==> src/rtl/mips_ctrl_pkg.sv <==
// rtl/mips_ctrl_pkg.sv - shared types, opcode constants and opcode classifier for the multi-cycle control FSM
package mips_ctrl_pkg;

  typedef enum logic [2:0] {
    S_FETCH  = 3'd0,
    S_DECODE = 3'd1,
    S_EXEC   = 3'd2,
    S_MEM    = 3'd3,
    S_WB     = 3'd4,
    S_HALT   = 3'd5
  } state_t;

  localparam logic [5:0] OP_RTYPE = 6'b000000;
  localparam logic [5:0] OP_ADDI  = 6'b001000;
  localparam logic [5:0] OP_LW    = 6'b100011;
  localparam logic [5:0] OP_SW    = 6'b101011;
  localparam logic [5:0] OP_BEQ   = 6'b000100;
  localparam logic [5:0] OP_J     = 6'b000010;

  localparam logic [5:0] FN_ADDU  = 6'b100001;
  localparam logic [5:0] FN_SUBU  = 6'b100011;

  localparam logic [11:0] ADD_OP  = {OP_RTYPE, FN_ADDU};
  localparam logic [11:0] SUB_OP  = {OP_RTYPE, FN_SUBU};
  localparam logic [11:0] ADDI_OP = {OP_ADDI, 6'b000000};

  typedef enum logic [1:0] {
    PC_SRC_ALU    = 2'b00,
    PC_SRC_ALUOUT = 2'b01,
    PC_SRC_JUMP   = 2'b10
  } pc_src_t;

  typedef enum logic [1:0] {
    SRC_B_RT      = 2'b00,
    SRC_B_FOUR    = 2'b01,
    SRC_B_IMM     = 2'b10,
    SRC_B_IMM_SH2 = 2'b11
  } alu_src_b_t;

  typedef enum logic [2:0] {
    CLS_ADDU, CLS_ADDI, CLS_LW, CLS_SW, CLS_BEQ, CLS_J, CLS_ILLEGAL
  } op_class_t;

  function automatic op_class_t classify(input logic [5:0] opcode, input logic [5:0] func);
    case (opcode)
      OP_RTYPE: return (func == FN_ADDU) ? CLS_ADDU : CLS_ILLEGAL;
      OP_ADDI:  return CLS_ADDI;
      OP_LW:    return CLS_LW;
      OP_SW:    return CLS_SW;
      OP_BEQ:   return CLS_BEQ;
      OP_J:     return CLS_J;
      default:  return CLS_ILLEGAL;
    endcase
  endfunction

endpackage

==> src/rtl/mips_multicycle_ctrl_ack_watchdog.sv <==
// rtl/mips_multicycle_ctrl_ack_watchdog.sv - memory handshake watchdog counting unacknowledged request cycles
module ack_watchdog #(
  parameter int ACK_TIMEOUT = 255
) (
  input  logic clk,
  input  logic rst,
  input  logic active,
  input  logic mem_ack,
  output logic expired
);

  logic [7:0] count;

  // Leaving FETCH/MEM always passes through an ack or an idle state, so either one clears the count.
  always_ff @(posedge clk or posedge rst) begin
    if (rst) begin
      count <= '0;
    end else if (!active || mem_ack) begin
      count <= '0;
    end else begin
      count <= count + 8'd1;
    end
  end

  assign expired = active && !mem_ack && (count == 8'(ACK_TIMEOUT));

endmodule

==> src/rtl/mips_multicycle_ctrl.sv <==
// rtl/mips_multicycle_ctrl.sv - multi-cycle MIPS control FSM driving all datapath strobes
module mips_multicycle_ctrl
  import mips_ctrl_pkg::*;
#(
  parameter int ACK_TIMEOUT = 255
) (
  input  logic        clk,
  input  logic        rst,
  input  logic [5:0]  opcode,
  input  logic [5:0]  func,
  input  logic        zero,
  input  logic        mem_ack,
  output logic        mem_req,
  output logic        mem_we,
  output logic        mem_iord,
  output logic        ir_we,
  output logic        pc_we,
  output logic [1:0]  pc_src,
  output logic        reg_we,
  output logic        reg_dst,
  output logic        mem_to_reg,
  output logic        alu_src_a,
  output logic [1:0]  alu_src_b,
  output logic [11:0] alu_control,
  output logic [2:0]  state_o,
  output logic        illegal,
  output logic        bus_err
);

  state_t    state, state_next;
  op_class_t cls_q, cls_dec;
  logic      bus_err_q;
  logic      wd_active, wd_expired;

  assign cls_dec   = classify(opcode, func);
  assign wd_active = (state == S_FETCH) || (state == S_MEM);

  ack_watchdog #(.ACK_TIMEOUT(ACK_TIMEOUT)) u_watchdog (
    .clk     (clk),
    .rst     (rst),
    .active  (wd_active),
    .mem_ack (mem_ack),
    .expired (wd_expired)
  );

  always_ff @(posedge clk or posedge rst) begin
    if (rst) begin
      state     <= S_FETCH;
      cls_q     <= CLS_ILLEGAL;
      bus_err_q <= 1'b0;
    end else begin
      state <= state_next;
      if (state == S_DECODE) cls_q <= cls_dec;
      if (state_next == S_HALT) bus_err_q <= 1'b1;
    end
  end

  always_comb begin
    state_next  = state;
    mem_req     = 1'b0;
    mem_we      = 1'b0;
    mem_iord    = 1'b0;
    ir_we       = 1'b0;
    pc_we       = 1'b0;
    pc_src      = PC_SRC_ALU;
    reg_we      = 1'b0;
    reg_dst     = 1'b0;
    mem_to_reg  = 1'b0;
    alu_src_a   = 1'b0;
    alu_src_b   = SRC_B_RT;
    alu_control = ADD_OP;
    illegal     = 1'b0;
    case (state)
      S_FETCH: begin
        mem_req   = 1'b1;
        alu_src_b = SRC_B_FOUR;
        if (mem_ack) begin
          ir_we      = 1'b1;
          pc_we      = 1'b1;
          state_next = S_DECODE;
        end else if (wd_expired) begin
          state_next = S_HALT;
        end
      end
      S_DECODE: begin
        alu_src_b = SRC_B_IMM_SH2;
        case (cls_dec)
          CLS_J: begin
            pc_we      = 1'b1;
            pc_src     = PC_SRC_JUMP;
            state_next = S_FETCH;
          end
          CLS_ILLEGAL: begin
            illegal    = 1'b1;
            state_next = S_FETCH;
          end
          default: state_next = S_EXEC;
        endcase
      end
      S_EXEC: begin
        alu_src_a = 1'b1;
        case (cls_q)
          CLS_ADDU: state_next = S_WB;
          CLS_ADDI: begin
            alu_src_b   = SRC_B_IMM;
            alu_control = ADDI_OP;
            state_next  = S_WB;
          end
          CLS_LW, CLS_SW: begin
            alu_src_b  = SRC_B_IMM;
            state_next = S_MEM;
          end
          CLS_BEQ: begin
            alu_control = SUB_OP;
            pc_src      = PC_SRC_ALUOUT;
            pc_we       = zero;
            state_next  = S_FETCH;
          end
          default: state_next = S_FETCH;
        endcase
      end
      S_MEM: begin
        mem_req  = 1'b1;
        mem_iord = 1'b1;
        mem_we   = (cls_q == CLS_SW);
        if (mem_ack) begin
          state_next = (cls_q == CLS_LW) ? S_WB : S_FETCH;
        end else if (wd_expired) begin
          state_next = S_HALT;
        end
      end
      S_WB: begin
        reg_we     = 1'b1;
        reg_dst    = (cls_q == CLS_ADDU);
        mem_to_reg = (cls_q == CLS_LW);
        state_next = S_FETCH;
      end
      S_HALT:  state_next = S_HALT;
      default: state_next = S_FETCH;
    endcase
    // Reset kills any in-flight request immediately; the memory side discards it.
    if (rst) begin
      mem_req     = 1'b0;
      mem_we      = 1'b0;
      mem_iord    = 1'b0;
      ir_we       = 1'b0;
      pc_we       = 1'b0;
      pc_src      = 2'b00;
      reg_we      = 1'b0;
      reg_dst     = 1'b0;
      mem_to_reg  = 1'b0;
      alu_src_a   = 1'b0;
      alu_src_b   = 2'b00;
      alu_control = 12'd0;
      illegal     = 1'b0;
    end
  end

  assign state_o = rst ? 3'd0 : state;
  assign bus_err = bus_err_q;

endmodule

==> config.mk <==
export PLATFORM = asap7
export DESIGN_NAME = mips_multicycle_ctrl
export DESIGN_NICKNAME = d
export VERILOG_FILES = /design/src/rtl/mips_ctrl_pkg.sv /design/src/rtl/mips_multicycle_ctrl_ack_watchdog.sv /design/src/rtl/mips_multicycle_ctrl.sv
export SDC_FILE = /design/constraint.sdc
export NUM_CORES = 1
export LEC_CHECK = 0
export BUFFER_PORTS_ARGS = -buffer_cell BUFx3_ASAP7_75t_R
export CAP_MARGIN = 10
export CORE_MARGIN = 1
export CORE_UTILIZATION = 31
export CORNER = WC
export CTS_CLUSTER_DIAMETER = 40
export DETAILED_ROUTE_END_ITERATION = 16
export GPL_TIMING_DRIVEN = 0
export PLACE_DENSITY = 0.64
export SLEW_MARGIN = 25
export SYNTH_ARGS = -nofsm -noshare
export SYNTH_HDL_FRONTEND = slang
export SYNTH_SLANG_ARGS = --single-unit
==> constraint.sdc <==
# times in ps, capacitances in fF
create_clock -name clk -period 342 [get_ports clk]
set_input_delay 51.3 -clock clk [delete_from_list [all_inputs] [get_ports clk]]
set_output_delay 51.3 -clock clk [all_outputs]
set_load 1 [all_outputs]
==> asap7_excerpts/config.mk <==
# Excerpt of asap7/config.mk
# A value set with ?= is a default, which the design's own settings replace.
export DONT_USE_CELLS          = *x1p*_ASAP7* *xp*_ASAP7*
export DONT_USE_CELLS          += SDF* ICG*
export MIN_ROUTING_LAYER       ?= M2
export MIN_CLK_ROUTING_LAYER   ?= M4
export MAX_ROUTING_LAYER       ?= M7
==> asap7_excerpts/tech.lef <==
# Excerpt of asap7/lef/asap7_tech_1x_201209.lef
LAYER M2
  TYPE ROUTING ;
  DIRECTION HORIZONTAL ;
  WIDTH 0.018 ;
  PITCH 0.045 0.036 ;
END M2
LAYER M3
  TYPE ROUTING ;
  DIRECTION VERTICAL ;
  PITCH 0.036 ;
  WIDTH 0.018 ;
END M3
LAYER M4
  TYPE ROUTING ;
  DIRECTION HORIZONTAL ;
  PITCH 0.048 ;
  WIDTH 0.024 ;
END M4
LAYER M5
  TYPE ROUTING ;
  DIRECTION VERTICAL ;
  PITCH 0.048 ;
  WIDTH 0.024 ;
END M5
LAYER M6
  TYPE ROUTING ;
  DIRECTION HORIZONTAL ;
  PITCH 0.064 ;
  WIDTH 0.032 ;
END M6
LAYER M7
  TYPE ROUTING ;
  DIRECTION VERTICAL ;
  PITCH 0.064 ;
  WIDTH 0.032 ;
  TYPE ROUTING ;
  DIRECTION VERTICAL ;
END M7
# Excerpt of asap7/lef/asap7sc7p5t_28_R_1x_220121a.lef
SITE asap7sc7p5t
  CLASS CORE ;
  SIZE 0.054 BY 0.270 ;
END asap7sc7p5t
==> asap7_excerpts/setRC.tcl <==
# Excerpt of asap7/setRC.tcl
# kohm/um and fF/um, for estimates until the routed wires are extracted.
set_layer_rc -layer M2 -resistance 4.62311E-02 -capacitance 1.84542E-01
set_layer_rc -layer M3 -resistance 3.63251E-02 -capacitance 1.53955E-01
set_layer_rc -layer M4 -resistance 2.03083E-02 -capacitance 1.89434E-01
set_layer_rc -layer M5 -resistance 1.93005E-02 -capacitance 1.71593E-01
set_layer_rc -layer M6 -resistance 1.18619E-02 -capacitance 1.76146E-01
set_layer_rc -layer M7 -resistance 1.25311E-02 -capacitance 1.47030E-01
set_wire_rc -signal -resistance 3.23151E-02 -capacitance 1.73323E-01
set_wire_rc -clock -resistance 5.13971E-02 -capacitance 1.44549E-01
==> asap7_excerpts/cells.lib <==
/* An excerpt, not the whole library; the values are those that the flow read. Cells: for some kinds
   of gate, the type with the most instances after synthesis of the first run. It also covers part
   of the worst setup path after synthesis of the first run. Delay tables are given for some arcs of
   that path, cut to the rows and columns near its slews and loads. The other tables are samples,
   cut to their first index points. All files have the units and conditions of the first. Other
   cells, attributes and tables are omitted. */
/* asap7/lib/NLDM/asap7sc7p5t_INVBUF_RVT_SS_nldm_220122.lib.gz */
library (asap7sc7p5t_INVBUF_RVT_SS_nldm_211120) {
  delay_model : table_lookup;
  capacitive_load_unit (1,ff);
  leakage_power_unit : "1pW";
  time_unit : "1ps";
  voltage_unit : "1V";
  nom_temperature : 100;
  nom_voltage : 0.63;
  operating_conditions (PVT_0P63V_100C) {
    process : 1;
    temperature : 100;
    voltage : 0.63;
  }
  lu_table_template (delay_template_7x7_x1) {
    variable_1 : input_net_transition;
    variable_2 : total_output_net_capacitance;
  }
  cell (BUFx2_ASAP7_75t_R) {
    area : 0.0729;
    leakage_power () {
      value : 1885.9;
    }
    pin (Y) {
      direction : output;
      function : "A";
    }
    pin (A) {
      direction : input;
      capacitance : 0.5065;
      rise_capacitance : 0.5065;
      fall_capacitance : 0.506375;
    }
  }
  cell (BUFx3_ASAP7_75t_R) {
    area : 0.08748;
    pin (Y) {
      direction : output;
      function : "A";
      timing () {
        related_pin : "A";
        timing_sense : positive_unate;
        timing_type : combinational;
        cell_fall (delay_template_7x7_x1) {
          index_1 ("40, 80, 160");
          index_2 ("2.88, 5.76, 11.52");
          values ( \
            "40.4033, 46.0787, 56.0753", \
            "51.3206, 57.2445, 67.4644", \
            "65.5229, 72.0153, 82.5057" \
          );
        }
      }
    }
    pin (A) {
      direction : input;
      capacitance : 0.587707;
      rise_capacitance : 0.587656;
      fall_capacitance : 0.587707;
    }
  }
  cell (INVx1_ASAP7_75t_R) {
    area : 0.04374;
    leakage_power () {
      value : 707.158;
    }
    pin (Y) {
      direction : output;
      function : "!A";
    }
    pin (A) {
      direction : input;
      capacitance : 0.578766;
      rise_capacitance : 0.578766;
      fall_capacitance : 0.578112;
    }
  }
  cell (INVx2_ASAP7_75t_R) {
    area : 0.05832;
    pin (Y) {
      direction : output;
      function : "!A";
      timing () {
        related_pin : "A";
        timing_sense : negative_unate;
        timing_type : combinational;
        cell_rise (delay_template_7x7_x1) {
          index_1 ("10, 20, 40");
          index_2 ("1.44, 2.88, 5.76");
          values ( \
            "10.9434, 15.7006, 24.985", \
            "14.43, 19.3887, 28.6687", \
            "19.1038, 26.0429, 36.1645" \
          );
        }
      }
    }
    pin (A) {
      direction : input;
      capacitance : 1.10936;
      rise_capacitance : 1.10936;
      fall_capacitance : 1.10765;
    }
  }
}
/* asap7/lib/NLDM/asap7sc7p5t_SEQ_RVT_SS_nldm_220123.lib */
library (asap7sc7p5t_SEQ_RVT_SS_nldm_220123) {
  lu_table_template (delay_template_7x7) {
    variable_1 : input_net_transition;
    variable_2 : total_output_net_capacitance;
  }
  power_lut_template (passive_power_template_7x1) {
    variable_1 : input_transition_time;
  }
  cell (DFFASRHQNx1_ASAP7_75t_R) {
    area : 0.37908;
    leakage_power () {
      value : 4004.39;
    }
    pin (QN) {
      direction : output;
      function : "IQN";
      timing () {
        related_pin : "CLK";
        timing_sense : non_unate;
        timing_type : rising_edge;
        cell_fall (delay_template_7x7) {
          index_1 ("5, 10");
          index_2 ("2.88, 5.76");
          values ( \
            "103.894, 124.444", \
            "105.75, 126.286" \
          );
        }
      }
    }
    pin (CLK) {
      direction : input;
      capacitance : 0.433982;
      rise_capacitance : 0.433982;
      fall_capacitance : 0.433396;
      internal_power () {
        when : "(!D * !RESETN * !SETN * !QN)";
        rise_power (passive_power_template_7x1) {
          index_1 ("5, 10, 20");
          values ( \
            "0.212268, 0.210696, 0.208206" \
          );
        }
      }
    }
    pin (D) {
      direction : input;
      capacitance : 0.527811;
      rise_capacitance : 0.527811;
      fall_capacitance : 0.521693;
    }
    pin (RESETN) {
      direction : input;
      capacitance : 0.704025;
      rise_capacitance : 0.704025;
      fall_capacitance : 0.701066;
    }
    pin (SETN) {
      direction : input;
      capacitance : 1.02641;
      rise_capacitance : 1.02641;
      fall_capacitance : 1.0259;
    }
    ff (IQN,IQNN) {
      clear : "!SETN";
      clocked_on : "CLK";
      next_state : "!D";
      preset : "!RESETN";
    }
  }
}
/* asap7/lib/NLDM/asap7sc7p5t_SIMPLE_RVT_SS_nldm_211120.lib.gz */
library (asap7sc7p5t_SIMPLE_RVT_SS_nldm_211120) {
  lu_table_template (delay_template_7x7_x1) {
    variable_1 : input_net_transition;
    variable_2 : total_output_net_capacitance;
  }
  cell (AND3x1_ASAP7_75t_R) {
    area : 0.08748;
    leakage_power () {
      value : 1507.8;
    }
    pin (Y) {
      direction : output;
      function : "(A * B * C)";
    }
    pin (A) {
      direction : input;
      capacitance : 0.548668;
      rise_capacitance : 0.547046;
      fall_capacitance : 0.548668;
    }
    pin (B) {
      direction : input;
      capacitance : 0.511133;
      rise_capacitance : 0.511133;
      fall_capacitance : 0.501984;
    }
    pin (C) {
      direction : input;
      capacitance : 0.510343;
      rise_capacitance : 0.510343;
      fall_capacitance : 0.499426;
    }
  }
  cell (NAND2x1_ASAP7_75t_R) {
    area : 0.08748;
    leakage_power () {
      value : 1019.9;
    }
    pin (Y) {
      direction : output;
      function : "(!A) + (!B)";
    }
    pin (A) {
      direction : input;
      capacitance : 0.924899;
      rise_capacitance : 0.924899;
      fall_capacitance : 0.89242;
    }
    pin (B) {
      direction : input;
      capacitance : 0.924444;
      rise_capacitance : 0.924352;
      fall_capacitance : 0.924444;
    }
  }
  cell (OR3x1_ASAP7_75t_R) {
    area : 0.08748;
    pin (Y) {
      direction : output;
      function : "(A) + (B) + (C)";
      timing () {
        related_pin : "B";
        timing_sense : positive_unate;
        timing_type : combinational;
        cell_fall (delay_template_7x7_x1) {
          index_1 ("20, 40, 80");
          index_2 ("2.88, 5.76");
          values ( \
            "60.1678, 75.676", \
            "64.4964, 80.0209", \
            "72.5394, 88.192" \
          );
        }
      }
    }
    pin (A) {
      direction : input;
      capacitance : 0.549179;
      rise_capacitance : 0.549179;
      fall_capacitance : 0.548439;
    }
    pin (B) {
      direction : input;
      capacitance : 0.510903;
      rise_capacitance : 0.504309;
      fall_capacitance : 0.510903;
    }
    pin (C) {
      direction : input;
      capacitance : 0.511424;
      rise_capacitance : 0.50249;
      fall_capacitance : 0.511424;
    }
  }
  cell (OR5x1_ASAP7_75t_R) {
    area : 0.11664;
    pin (Y) {
      direction : output;
      function : "(A) + (B) + (C) + (D) + (E)";
      timing () {
        related_pin : "E";
        timing_sense : positive_unate;
        timing_type : combinational;
        cell_fall (delay_template_7x7_x1) {
          index_1 ("20, 40, 80, 160");
          index_2 ("0.72, 1.44, 2.88");
          values ( \
            "73.7134, 80.7947, 91.9709", \
            "76.7967, 83.8743, 95.0801", \
            "81.9727, 89.0235, 100.183", \
            "88.1221, 95.5176, 107.078" \
          );
        }
      }
    }
    pin (A) {
      direction : input;
      capacitance : 0.483058;
      rise_capacitance : 0.483058;
      fall_capacitance : 0.480976;
    }
    pin (B) {
      direction : input;
      capacitance : 0.434739;
      rise_capacitance : 0.428503;
      fall_capacitance : 0.434739;
    }
    pin (C) {
      direction : input;
      capacitance : 0.433194;
      rise_capacitance : 0.425076;
      fall_capacitance : 0.433194;
    }
    pin (D) {
      direction : input;
      capacitance : 0.434474;
      rise_capacitance : 0.424912;
      fall_capacitance : 0.434474;
    }
    pin (E) {
      direction : input;
      capacitance : 0.47167;
      rise_capacitance : 0.461119;
      fall_capacitance : 0.47167;
    }
  }
}
Word level (Yosys, flattened, before mapping)
Cells that the tools add are included.
{ "classes": {"addsub": 1, "n_mux": 45, "reduce_logical": 14, "eq_ne": 19} }
{ "ops": {"columns": ["operator", "count"], "rows": [
  ["two-way mux 1 bit", 24],
  ["one-hot mux 10 bit (2 select lines)", 1],
  ["equality test 3 bit, second input constant", 6],
  ["equality test 6 bit, second input constant", 3],
  ["two-way mux 3 bit", 6],
  ["one-hot mux 3 bit (6 select lines)", 1],
  ["one-hot mux 3 bit (5 select lines)", 1],
  ["equality test 3 x 2 -> 1 bit, second input constant", 4],
  ["two-way mux 12 bit", 1],
  ["two-way mux 10 bit", 1],
  ["two-way mux 2 bit", 5],
  ["adder 8 x 1 -> 8 bit, second input constant", 1],
  ["equality test 8 bit, second input constant", 1],
  ["two-way mux 8 bit", 1],
  ["OR reduction 2 bit", 4],
  ["equality test 3 x 1 -> 1 bit, second input constant", 2],
  ["equality test 6 x 2 -> 1 bit, second input constant", 1],
  ["equality test 6 x 3 -> 1 bit, second input constant", 1],
  ["equality test 6 x 4 -> 1 bit, second input constant", 1],
  ["logical NOT 3 bit", 2],
  ["logical NOT 6 bit", 1],
  ["one-hot mux 2 bit (3 select lines)", 1],
  ["one-hot mux 3 bit (2 select lines)", 1],
  ["one-hot mux 2 bit (2 select lines)", 1],
  ["other kinds (5)", 8]
]} }
{ "totals": {"out_inout_bits": 30, "word_cells": 83, "ff_bits": 15, "input_bits": 16} }

Longest topological paths before layout
Gate-level depths: netlist of the first run.
{ "logic_depth": {"word_depth": 8, "mapped_depth": 6, "ltp_nobuf": 4} }

Modules after synthesis
A second synthesis of the first run with hierarchy kept.
{ "unflattened": {"cells_unflattened": 143, "hier_area_um2": 17.496} }
{ "modules_own_cells": {"columns": ["mod", "instances", "seq_area_each_um2", "area_each_um2", "cells_per_inst"], "rows": [
  ["mips_multicycle_ctrl", 1, 2.654, 11.766, 107],
  ["ack_watchdog", 1, 3.033, 5.730, 36]
]} }

Worst setup path before layout of the first run
No wires, ideal clock.
{ "synth_timing": {"path_kind": "reg-to-output", "startpoint": "reg state[1]", "endpoint": "out mem_we", "t_arrival_ps": 317.8, "path_buffers": 1, "setup_slack_ps": -27.1, "required_ps": 290.7, "stages_incl_launch_ff": 5, "path_cell_list": "DFFASRHQNx1 BUFx3 OR3x1 OR5x1 INVx2"} }
{ "synth_via": {"elab_chain_cells": 3} }
{ "synth_rtl": {"columns": ["element", "line_no", "text"], "rows": [
  ["start: declaration", "mips_multicycle_ctrl.sv:30", "state_t state, state_next;"],
  ["start signal: assignment", "mips_multicycle_ctrl.sv:52", "state <= state_next;"],
  ["equality test 3 x 2 -> 1 bit", "mips_multicycle_ctrl.sv:73", "case (state)"],
  ["two-way mux 1 bit", "mips_multicycle_ctrl.sv:73", null],
  ["two-way mux 1 bit", "mips_multicycle_ctrl.sv:142", "if (rst) begin"],
  ["end: declaration", "mips_multicycle_ctrl.sv:14", "output logic mem_we,"]
]} }
Every way passes these cells.

Final worst setup path of the first run
{ "layout_timing": {"startpoint": "reg state[0]", "endpoint": "out alu_control[5]"} }
{ "layout_via": {"elab_chain_cells": 3} }
{ "layout_rtl": {"columns": ["element", "line_no", "text"], "rows": [
  ["equality test 3 x 2 -> 1 bit", "mips_multicycle_ctrl.sv:73", null],
  ["two-way mux 10 bit", "mips_multicycle_ctrl.sv:73", null],
  ["two-way mux 12 bit", "mips_multicycle_ctrl.sv:142", null],
  ["end: declaration", "mips_multicycle_ctrl.sv:24", "output logic [11:0] alu_control,"]
]} }
Every way passes these cells.

The excerpt's cells in the synthesized netlist of the first run
{ "synth_cell_usage": {"columns": ["lib_cell", "count", "total_area_um2"], "rows": [
  ["DFFASRHQNx1", 15, 5.686],
  ["BUFx2", 12, 0.875],
  ["NAND2x1", 11, 0.962],
  ["INVx1", 11, 0.481],
  ["AND3x1", 8, 0.700],
  ["OR3x1", 8, 0.700],
  ["BUFx3", 4, 0.350],
  ["OR5x1", 3, 0.350],
  ["INVx2", 2, 0.117],
  ["other types (27)", 67, 7.567],
  ["total", 141, 17.788]
]} }

Worst setup path after synthesis of the first run, arc by arc
No wires, ideal clock.
{ "synth_launch": {"path_kind": "reg-to-output", "launch_clock_arrival_ps": 0.0} }
{ "synth_arcs": {"columns": ["lib_cell", "arc", "edges", "in_slew_ps", "output_load_fF", "arc_delay_ps"], "rows": [
  ["DFFASRHQNx1", "CLK->QN", "rise->fall", 0.0, 3.50, 106.5],
  ["BUFx3", "A->Y", "fall->fall", 65.9, 5.89, 53.5],
  ["OR3x1", "B->Y", "fall->fall", 28.4, 2.90, 62.1],
  ["OR5x1", "E->Y", "fall->fall", 40.1, 1.11, 80.6],
  ["INVx2", "A->Y", "fall->rise", 30.5, 1.00, 15.0]
]} }
{ "synth_path_end": {"t_arrival_ps": 317.8, "required_ps": 290.7, "setup_slack_ps": -27.1} }

==> results.cfg, run 1 <==
[worst_setup_path]
r2r_start = state[1]
reg2reg_depth = 6
critical_path_buf_inv_count = 3
critPathSlowestCell = DFFASRHQNx1
r2r_end = u_watchdog.count[4]
crit_path_end_kind = output port
crit_chain = BUFx3 -> NAND2x2 -> OR4x1 -> OA21x2 -> BUFx3 -> BUFx6f
crit_fanout = 3
cp_top_family = flip-flops
slowest_delay_ps = 102
arrival_ps = 390
regToRegSetupSlack_ps = -36
start_kind = flop
cp.required_ps = 291
path_class = reg2out
cpMostUsedCell = BUFx3

[clocking]
clockBufferDepth = 2
cts_made_buffers = 3
clock_latency_ps = 67
tritoncts = done
clkTransAtPathRegs_ps = 48
htree_levels = 1
cts.sinks = 15
clock-root-buffer = BUFx2

[place]
dpl.cell_count = 252
hpwl_um = 291
pre_cts_slack_ps = -60.1
io_buffers = 36
place.gp.congestion = 0.508

[sta]
relSlewSlack_pct = 66.1
skew_ps = 5.59
fmax_mhz = 2270
setup_viol = 30
finalCritPeriodShare_pct = 129
maxSlewViolCount = 0
finalCriticalPeriod_ps = 441
setup_tns_ps = -1627
hold_ws_ps = 33.2
worst_pin_slew_ps = 108
final_hold_viol_count = 0
final.setup.worst_slack_ps = -99.0
rsz0062_at_grt = yes

[global_routing]
grt_max_degree = 16
grt_pass1_vias = 1515
grt-ovfl-total = 0
grt_pass1_wl_um = 672
grtUsageTotal_pct = 5.82

[layout]
area_delta_synth_final_pct = 56.8
fin_cells = 279
multi_input_area_um2 = 10.5
nFillCells = 294
fin_nets = 242
register_area_um2 = 5.69
drive_above_1_share_pct = 54.7
diodes = 0

[yosys]
ys_seq_area_share_pct = 32.0
postSynthCellCount = 141
yosysWarnings = 1
syn_area_um2 = 17.8
yosysUniqueCellTypes = 36
avgSynthCellArea_um2 = 0.126
ys_ff_latch = 15

[routing]
drc_errors = 0
first_pass_iters = 3
wl_um = 416
drt_iter0_drc = 42
vias = 1553
route.m3.wl_um = 198
ant_nets = 0
vias_per_cell = 5.57
wl_m2_um = 151
wl_per_cell_um = 1.49
wl_m4_um = 44

[power_and_ir_drop]
ir_worst_vdd_mv = 1.10
finalPower_uw = 111
powerDensity_mw_per_mm2 = 3980
leakage_nw = 419

[floorplanning]
rows = 27
coreArea_um2 = 54.7
die_w_um = 9.57
dieArea_um2 = 91.7
start_util_pct = 32.5
die_h_um = 9.57
num_io_pins = 46

[status]
status = finished, violations left
failed_checks = negative setup slack

[worst_hold_path]
min_path_cells = 4
hp-class = in2reg
min_to = cls_q[0]
hold_path.startpoint = opcode[3]

[flow_run]
cap_violations = 0
[layout make-up]
cell class,instances,area share [%]
plain buffers,16,5.59
clock buffers,4,1.52
inverters,14,2.77
multi-input cells,92,37.7
flip-flops and latches,15,20.4
well taps,54,5.65
tie cells,23,3.61
repair buffers,61,22.8
[timing repair]
item                                    4_1_cts  5_1_grt
gates resized for setup                      43       16
hold buffers                                  1        0
pin swaps                                    17        8
endpoints found under the setup margin       28       33
setup buffers                                21        5
endpoints found under the hold margin        15        0
[worst reg2reg max path: stages, from the launching register on]
cell         delay [ps]
DFFASRHQNx1         109
BUFx3                47
BUFx2                33
XNOR2x2              46
BUFx6f               27
AND3x4               46
AND3x2               45
[cell usage in the layout (no fill, tap or decap), drive strengths merged, types with 2 or more instances in the layout]
master	netlist	layout
AND2	5	5
AND3	12	12
AND4	5	5
AO21	5	5
AOI22	3	3
BUF	18	81
DFFASRHQN	15	15
INV	14	14
NAND2	11	11
NAND3	2	2
NOR2	8	8
OA21	4	4
OAI21	4	4
OR2	7	7
OR3	8	8
OR4	7	7
OR5	3	3
TIEHI	1	15
TIELO	1	8
[cell usage after synthesis, drive strengths merged]
cell type / count / share of area [%]
BUF: 18 / 8.5
DFFASRHQN: 15 / 32
INV: 14 / 4.2
AND3: 12 / 6.2
NAND2: 11 / 5.4
NOR2: 8 / 4.3
OR3: 8 / 3.9
OR2: 7 / 3.4
OR4: 7 / 4.0
AND2: 5 / 2.8
AND4: 5 / 3.0
AO21: 5 / 2.5
OA21: 4 / 2.3
OAI21: 4 / 2.6
AOI22: 3 / 2.5
OR5: 3 / 2.0
NAND3: 2 / 1.8
AND5: 1 / 1.6
AO211: 1 / 1.3
AOI211: 1 / 0.98
MAJ: 1 / 0.74
NOR3: 1 / 0.90
OA211: 1 / 0.66
TIEHI: 1 / 0.25
TIELO: 1 / 0.25
XNOR2: 1 / 0.90
XOR2: 1 / 0.90
[routing by layer]
layer	vias to the layer above	part of all wire, %	global-route usage (%)
M1	618	-	-
M2	805	36	12.7
M3	105	48	11.4
M4	25	11	1.52
M5	0	5.3	2.78
M6	0	0	0
M7	-	0	0
[per-stage QoR]
| step | area (µm²) | utilization (%) |
|---|---|---|
| after floorplan | 18.7 | - |
| final | 27.9 | 51.0 |
| after global routing | 27.9 | 51.0 |
| after CTS | 27.4 | 50.1 |
| after detailed placement | 23.4 | 42.8 |
| after global placement | 23.4 | 42.8 |
[registers in the layout, summed over array words and instances, names as in the netlist]
signal and count:
bus_err 1, u_watchdog.count 8, state 3, cls_q 3
[power by group]
group / internal [mW] / switching (mW) / leakage, nW
Clock: 0.0166 / 0.0148 / 7.07
Combinational: 0.0248 / 0.0213 / 380
Sequential: 0.0306 / 0.00249 / 32.3
[logic make-up (layout without fill, tap and decap cells)]
logic type	count (synthesis)	in the layout	share of synthesized area, %
AND/OR/NAND/NOR	70	70	39.4
buffers and inverters	32	95	12.7
AO/OA/AOI/OAI	19	19	12.9
flip-flops	15	15	32.0
other	2	23	0.492
XOR/XNOR	2	2	1.80
adder cells (fa/ha/maj)	1	1	0.738
[worst max-delay path by stage]
stage             start             end  depth (start not counted)
6_report       state[0]  alu_control[5]                          6
2_1_floorplan  state[1]          mem_we                          4
3_5_place_dp   state[1]          mem_we                          5
5_1_grt        state[1]           pc_we                          6
4_1_cts        state[1]           pc_we                          6
3_3_place_gp   state[1]          mem_we                          5
No activity file was read; power rests on OpenSTA's default activity.
==> run 2: changes to the inputs <==
ABC_AREA = 0   (was unset)
PLACE_DENSITY = unset   (was 0.64)
==> run 2 against run 1 <==
Against the previous run:
- the flow still finishes with violations (negative setup slack)
- setup slack gained 11 ps
- count of clock-buffer cells in the layout is the same
- core utilization grew 0.27 points
- combinational power grew 4.7%
- first-iteration DRC count shrank 52%
- critical endpoint is now pc_we
- largest cell class unchanged
==> results.cfg, run 2 (same netlist as run 1, synthesis figures left out) <==
[floorplanning]
die_w_um = 9.57
num_io_pins = 46
rows = 27
die_h_um = 9.57
start_util_pct = 32.5
dieArea_um2 = 91.7
coreArea_um2 = 54.7

[sta]
setup_viol = 30
worst_pin_slew_ps = 106
finalCritPeriodShare_pct = 126
fmax_mhz = 2330
final.setup.worst_slack_ps = -87.8
maxSlewViolCount = 0
hold_ws_ps = 37.5
relSlewSlack_pct = 67.0
setup_tns_ps = -1404
final_hold_viol_count = 0
rsz0062_at_grt = yes
finalCriticalPeriod_ps = 430
skew_ps = 5.30

[routing]
first_pass_iters = 3
vias_per_cell = 5.44
vias = 1533
drt_iter0_drc = 20
wl_um = 398
ant_nets = 0
drc_errors = 0
wl_per_cell_um = 1.41

[power_and_ir_drop]
p_seq_share_pct = 31.5
p_clk_share_pct = 21.1
leakage_nw = 420
power.internal_uw = 66.0
switching_share_pct = 35.3
finalPower_uw = 103
combPwrFrac_pct = 47.4
powerDensity_mw_per_mm2 = 3660
power_switching_uw = 36.3
ir_worst_vdd_mv = 1.30

[clocking]
clock-root-buffer = BUFx2
htree_levels = 1
cts_made_buffers = 3
clockBufferDepth = 2
tritoncts = done
clkTransAtPathRegs_ps = 40
cts.sinks = 15
clock_latency_ps = 62

[global_routing]
grtUsageTotal_pct = 5.44
grt_max_degree = 16
grt_pass1_wl_um = 644
grt_pass1_vias = 1483
grt-ovfl-total = 0

[layout]
final_cell_mix = BUFx3 (45), BUFx2 (20), BUFx6f (17), DFFASRHQNx1 (15), TIEHIx1 (15)
drive_above_1_share_pct = 54.8
area_delta_synth_final_pct = 57.6
reg_top3 = u_watchdog.count (8), cls_q (3), state (3)
fin_nets = 245
fin_cells = 282
nFillCells = 288
largest_register = u_watchdog.count
postLayoutCoreUtil_pct = 51.2
layout_commonest_cell = BUFx3
diodes = 0
largest_reg_flops = 8

[worst_setup_path]
cpMostUsedCell = BUFx3
arrival_ps = 379
start_kind = flop
path_class = reg2out
critPathSlowestCell = DFFASRHQNx1
crit_fanout = 4
cp_top_family = flip-flops
crit_chain = BUFx3 -> INVx2 -> AND2x4 -> AND5x2 -> AO211x2 -> BUFx3
crit_path_end_kind = output port
critical_path_buf_inv_count = 3
slowest_delay_ps = 106
cp.required_ps = 291

[status]
failed_checks = negative setup slack
status = finished, violations left

[place]
place.gp.congestion = 0.511
io_buffers = 36
dpl.cell_count = 252
hpwl_um = 283

[worst_hold_path]
hp-class = in2reg

[flow_run]
cap_violations = 0
-- run 2: tightest hold or removal path: cells and delay by family --
family                 cells  cell delay [ps]
AO/OA/AOI/OAI              1               13
buffers and inverters      2               36
AND/OR/NAND/NOR            1               27
-- run 2: area by class of cell --
| class | count | area [µm²] | share of cell area, % |
|---|---|---|---|
| Multi-Input combinational cell | 92 | 10.6 | 37.8 |
| Sequential cell | 15 | 5.69 | 20.3 |
| Tap cell | 54 | 1.57 | 5.62 |
| Tie cell | 23 | 1.01 | 3.59 |
| Buffer | 16 | 1.56 | 5.56 |
| Inverter | 14 | 0.773 | 2.76 |
| Clock buffer | 4 | 0.292 | 1.04 |
| Timing Repair Buffer | 64 | 6.55 | 23.3 |
-- run 2: worst paths after layout --
path                                     startpoint             endpoint  slack (ps)  cells past startpoint
worst max-delay path                       state[1]                pc_we         -88                      6
worst min-delay path                      opcode[3]             cls_q[0]          37                      4
worst max register to register             state[0]  u_watchdog.count[7]         -32                      6
worst min register to register  u_watchdog.count[6]  u_watchdog.count[6]         106                      2
max in group asynchronous                       rst             cls_q[1]         231                      3
min in group asynchronous                       rst              bus_err          40                      3
-- run 2: what timing repair did --
| action | 4_1_cts | 5_1_grt |
|---|---|---|
| setup endpoints to repair | 27 | 33 |
| setup buffers | 21 | 8 |
| hold endpoints to repair | 15 | 0 |
| resized for setup | 41 | 19 |
| pin swaps | 21 | 14 |
| hold buffers | 1 | 0 |
-- run 2: power by group through the flow --
stage          clock network [mW]  logic [mW]  registers [mW]
2_1_floorplan                   0      0.0263          0.0336
3_3_place_gp                    0      0.0353          0.0340
3_5_place_dp                    0      0.0354          0.0339
4_1_cts                    0.0221      0.0444          0.0327
5_1_grt                    0.0236      0.0507          0.0326
6_report                   0.0217      0.0487          0.0324
-- run 2: per-layer routing --
layer	vias up	routed length [µm]	global-route usage [%]
M1	623	-	-
M2	798	139	11.5
M3	84	200	11.1
M4	28	39	1.75
M5	0	18	2.06
M6	0	0	0
M7	-	0	0
-- run 2: metrics by stage --
stage | cell area (µm²) | setup slack [ps]
floorplan | 18.7 | -23.9
global placement | 23.4 | -59.8
detailed placement | 23.4 | -58.7
CTS | 26.8 | -86.2
global route | 28.0 | -100
finish | 28.0 | -87.8
==> run 3: changes to the inputs <==
REMOVE_ABC_BUFFERS = 1   (was unset)
==> run 3 against run 2 <==
Against the previous run:
- the flow still finishes with violations (negative setup slack)
- sequential power rose by 6.2%
- core utilization fell by 3.1 points
- count of clock-buffer cells in the layout did not move
- highest routed layer unchanged
- global-route usage rose by 0.26 points
- flip-flop and latch count did not move
- critical path type unchanged
- final cell count fell by 5.3%
- die area did not move
- worst hold slack got worse by 27 ps
- sequential share of layout area rose by 1.3 points
- via count fell by 1.2%
- register-to-register slack got worse by 8 ps
- total power rose by 5.6%
==> results.cfg, run 3 (same netlist as run 1, synthesis figures left out) <==
[layout]
multi_input_area_um2 = 10.6
drive_above_1_share_pct = 52.6
largest_register = u_watchdog.count
area_delta_synth_final_pct = 48.1
diodes = 0
fin_nets = 230
largest_reg_flops = 8
layout_commonest_cell = BUFx3
postLayoutCoreUtil_pct = 48.1
final_cell_mix = BUFx3 (44), DFFASRHQNx1 (15), TIEHIx1 (15), BUFx2 (12), BUFx6f (12)
nFillCells = 290
reg_top3 = u_watchdog.count (8), cls_q (3), state (3)
register_area_um2 = 5.69

[power_and_ir_drop]
ir_worst_vdd_mv = 0.966
powerDensity_mw_per_mm2 = 4120
leakage_nw = 362

[floorplanning]
dieArea_um2 = 91.7
die_w_um = 9.57
start_util_pct = 32.5
coreArea_um2 = 54.7
num_io_pins = 46
rows = 27
die_h_um = 9.57

[sta]
final_hold_viol_count = 0
maxSlewViolCount = 0
finalCriticalPeriod_ps = 427
rsz0062_at_grt = yes
finalCritPeriodShare_pct = 125
fmax_mhz = 2340
skew_ps = 5.69
setup_viol = 32
relSlewSlack_pct = 59.3
worst_pin_slew_ps = 130
final.setup.worst_slack_ps = -85.0

[clocking]
cts.sinks = 15
cts_made_buffers = 3
htree_levels = 1
ctsHoldBuffers = 0
clock_latency_ps = 63
clockBufferDepth = 2
tritoncts = done
clkTransAtPathRegs_ps = 43
clock-root-buffer = BUFx2

[routing]
highest_layer = M5
vias_per_cell = 5.67
wl_um = 406
wl_m4_um = 66
wl_m2_um = 158
vias = 1515
drc_errors = 0
first_pass_iters = 3
wl_per_cell_um = 1.52
route.m3.wl_um = 174
ant_nets = 0
drt_iter0_drc = 46

[global_routing]
grt_pass1_wl_um = 665
grt_pass1_vias = 1430
grt-ovfl-total = 0
grt_max_degree = 20
grtUsageTotal_pct = 5.70

[place]
place.gp.congestion = 0.525
pre_cts_slack_ps = -112
io_buffers = 37
hpwl_um = 291

[status]
status = finished, violations left
failed_checks = negative setup slack

[flow_run]
cap_violations = 0

[worst_setup_path]
cp.required_ps = 291
arrival_ps = 376
start_kind = flop
path_class = reg2out
crit_fanout = 4
crit_path_end_kind = output port

[worst_hold_path]
hp-class = in2async
## run 3: cell count changes in the layout (fill, tap and decap cells not counted), moves of 2 or more
cell,change
BUFx12f,-2
NAND2x2,+2
BUFx2,-8
BUFx6f,-5
NAND2x1,-2
## run 3: report_power, final
group          internal [mW]  switching (mW)
Sequential            0.0306         0.00384
Clock                 0.0166          0.0129
Combinational         0.0240          0.0201
## run 3: worst max-delay path, stage by stage, from the launching register on
cell         delay, ps
DFFASRHQNx1        112
BUFx6f              43
NAND2x2             14
OR3x1               58
NOR2x2              21
AO211x2             37
BUFx3               25
## run 3: metrics by stage
step / setup TNS [ps] / hold WS, ps / area [µm²] / power (mW) / instances
after global placement: -1134 / 84.8 / 22.0 / 0.0658 / 235
after CTS: -1181 / 5.62 / 25.7 / 0.105 / 265
final: -1458 / 10.5 / 26.3 / 0.108 / 267
after floorplan: -245 / 26.9 / 17.2 / 0.0555 / 144
after global routing: -1717 / 5.64 / 26.3 / 0.112 / 267
after detailed placement: -1108 / 84.1 / 22.0 / 0.0658 / 235
## run 3: final cells by class
type                            count  area share, %
Tap cell                           54           5.98
Clock buffer                        4           1.60
Tie cell                           23           3.82
Multi-Input combinational cell     92           40.3
Inverter                           14           2.99
Timing Repair Buffer               65           23.7
Sequential cell                    15           21.6
## run 3: path summary, 6_finish.rpt
path / startpoint / to / slack (ps) / cells past startpoint
max: state[2] / pc_we / -85 / 6
min: rst / cls_q[0] / 11 / 2
max reg2reg: state[0] / u_watchdog.count[4] / -41 / 7
min reg2reg: u_watchdog.count[7] / u_watchdog.count[7] / 105 / 2
max in group asynchronous: rst / cls_q[1] / 281 / 2
min in group clk: opcode[3] / cls_q[0] / 36 / 4
## run 3: repair_timing
item                       CTS  global route
setup endpoints to repair   35            34
pin swaps                   18            13
resized for setup           34            14
setup buffers               26             5
## run 3: per-layer routing
layer  vias up  global-route usage (%)
M7           -                       0
M6           0                       0
M5           0                    1.39
M4          10                    3.77
M3          99                    10.0
M2         813                    12.9
M1         593                       -
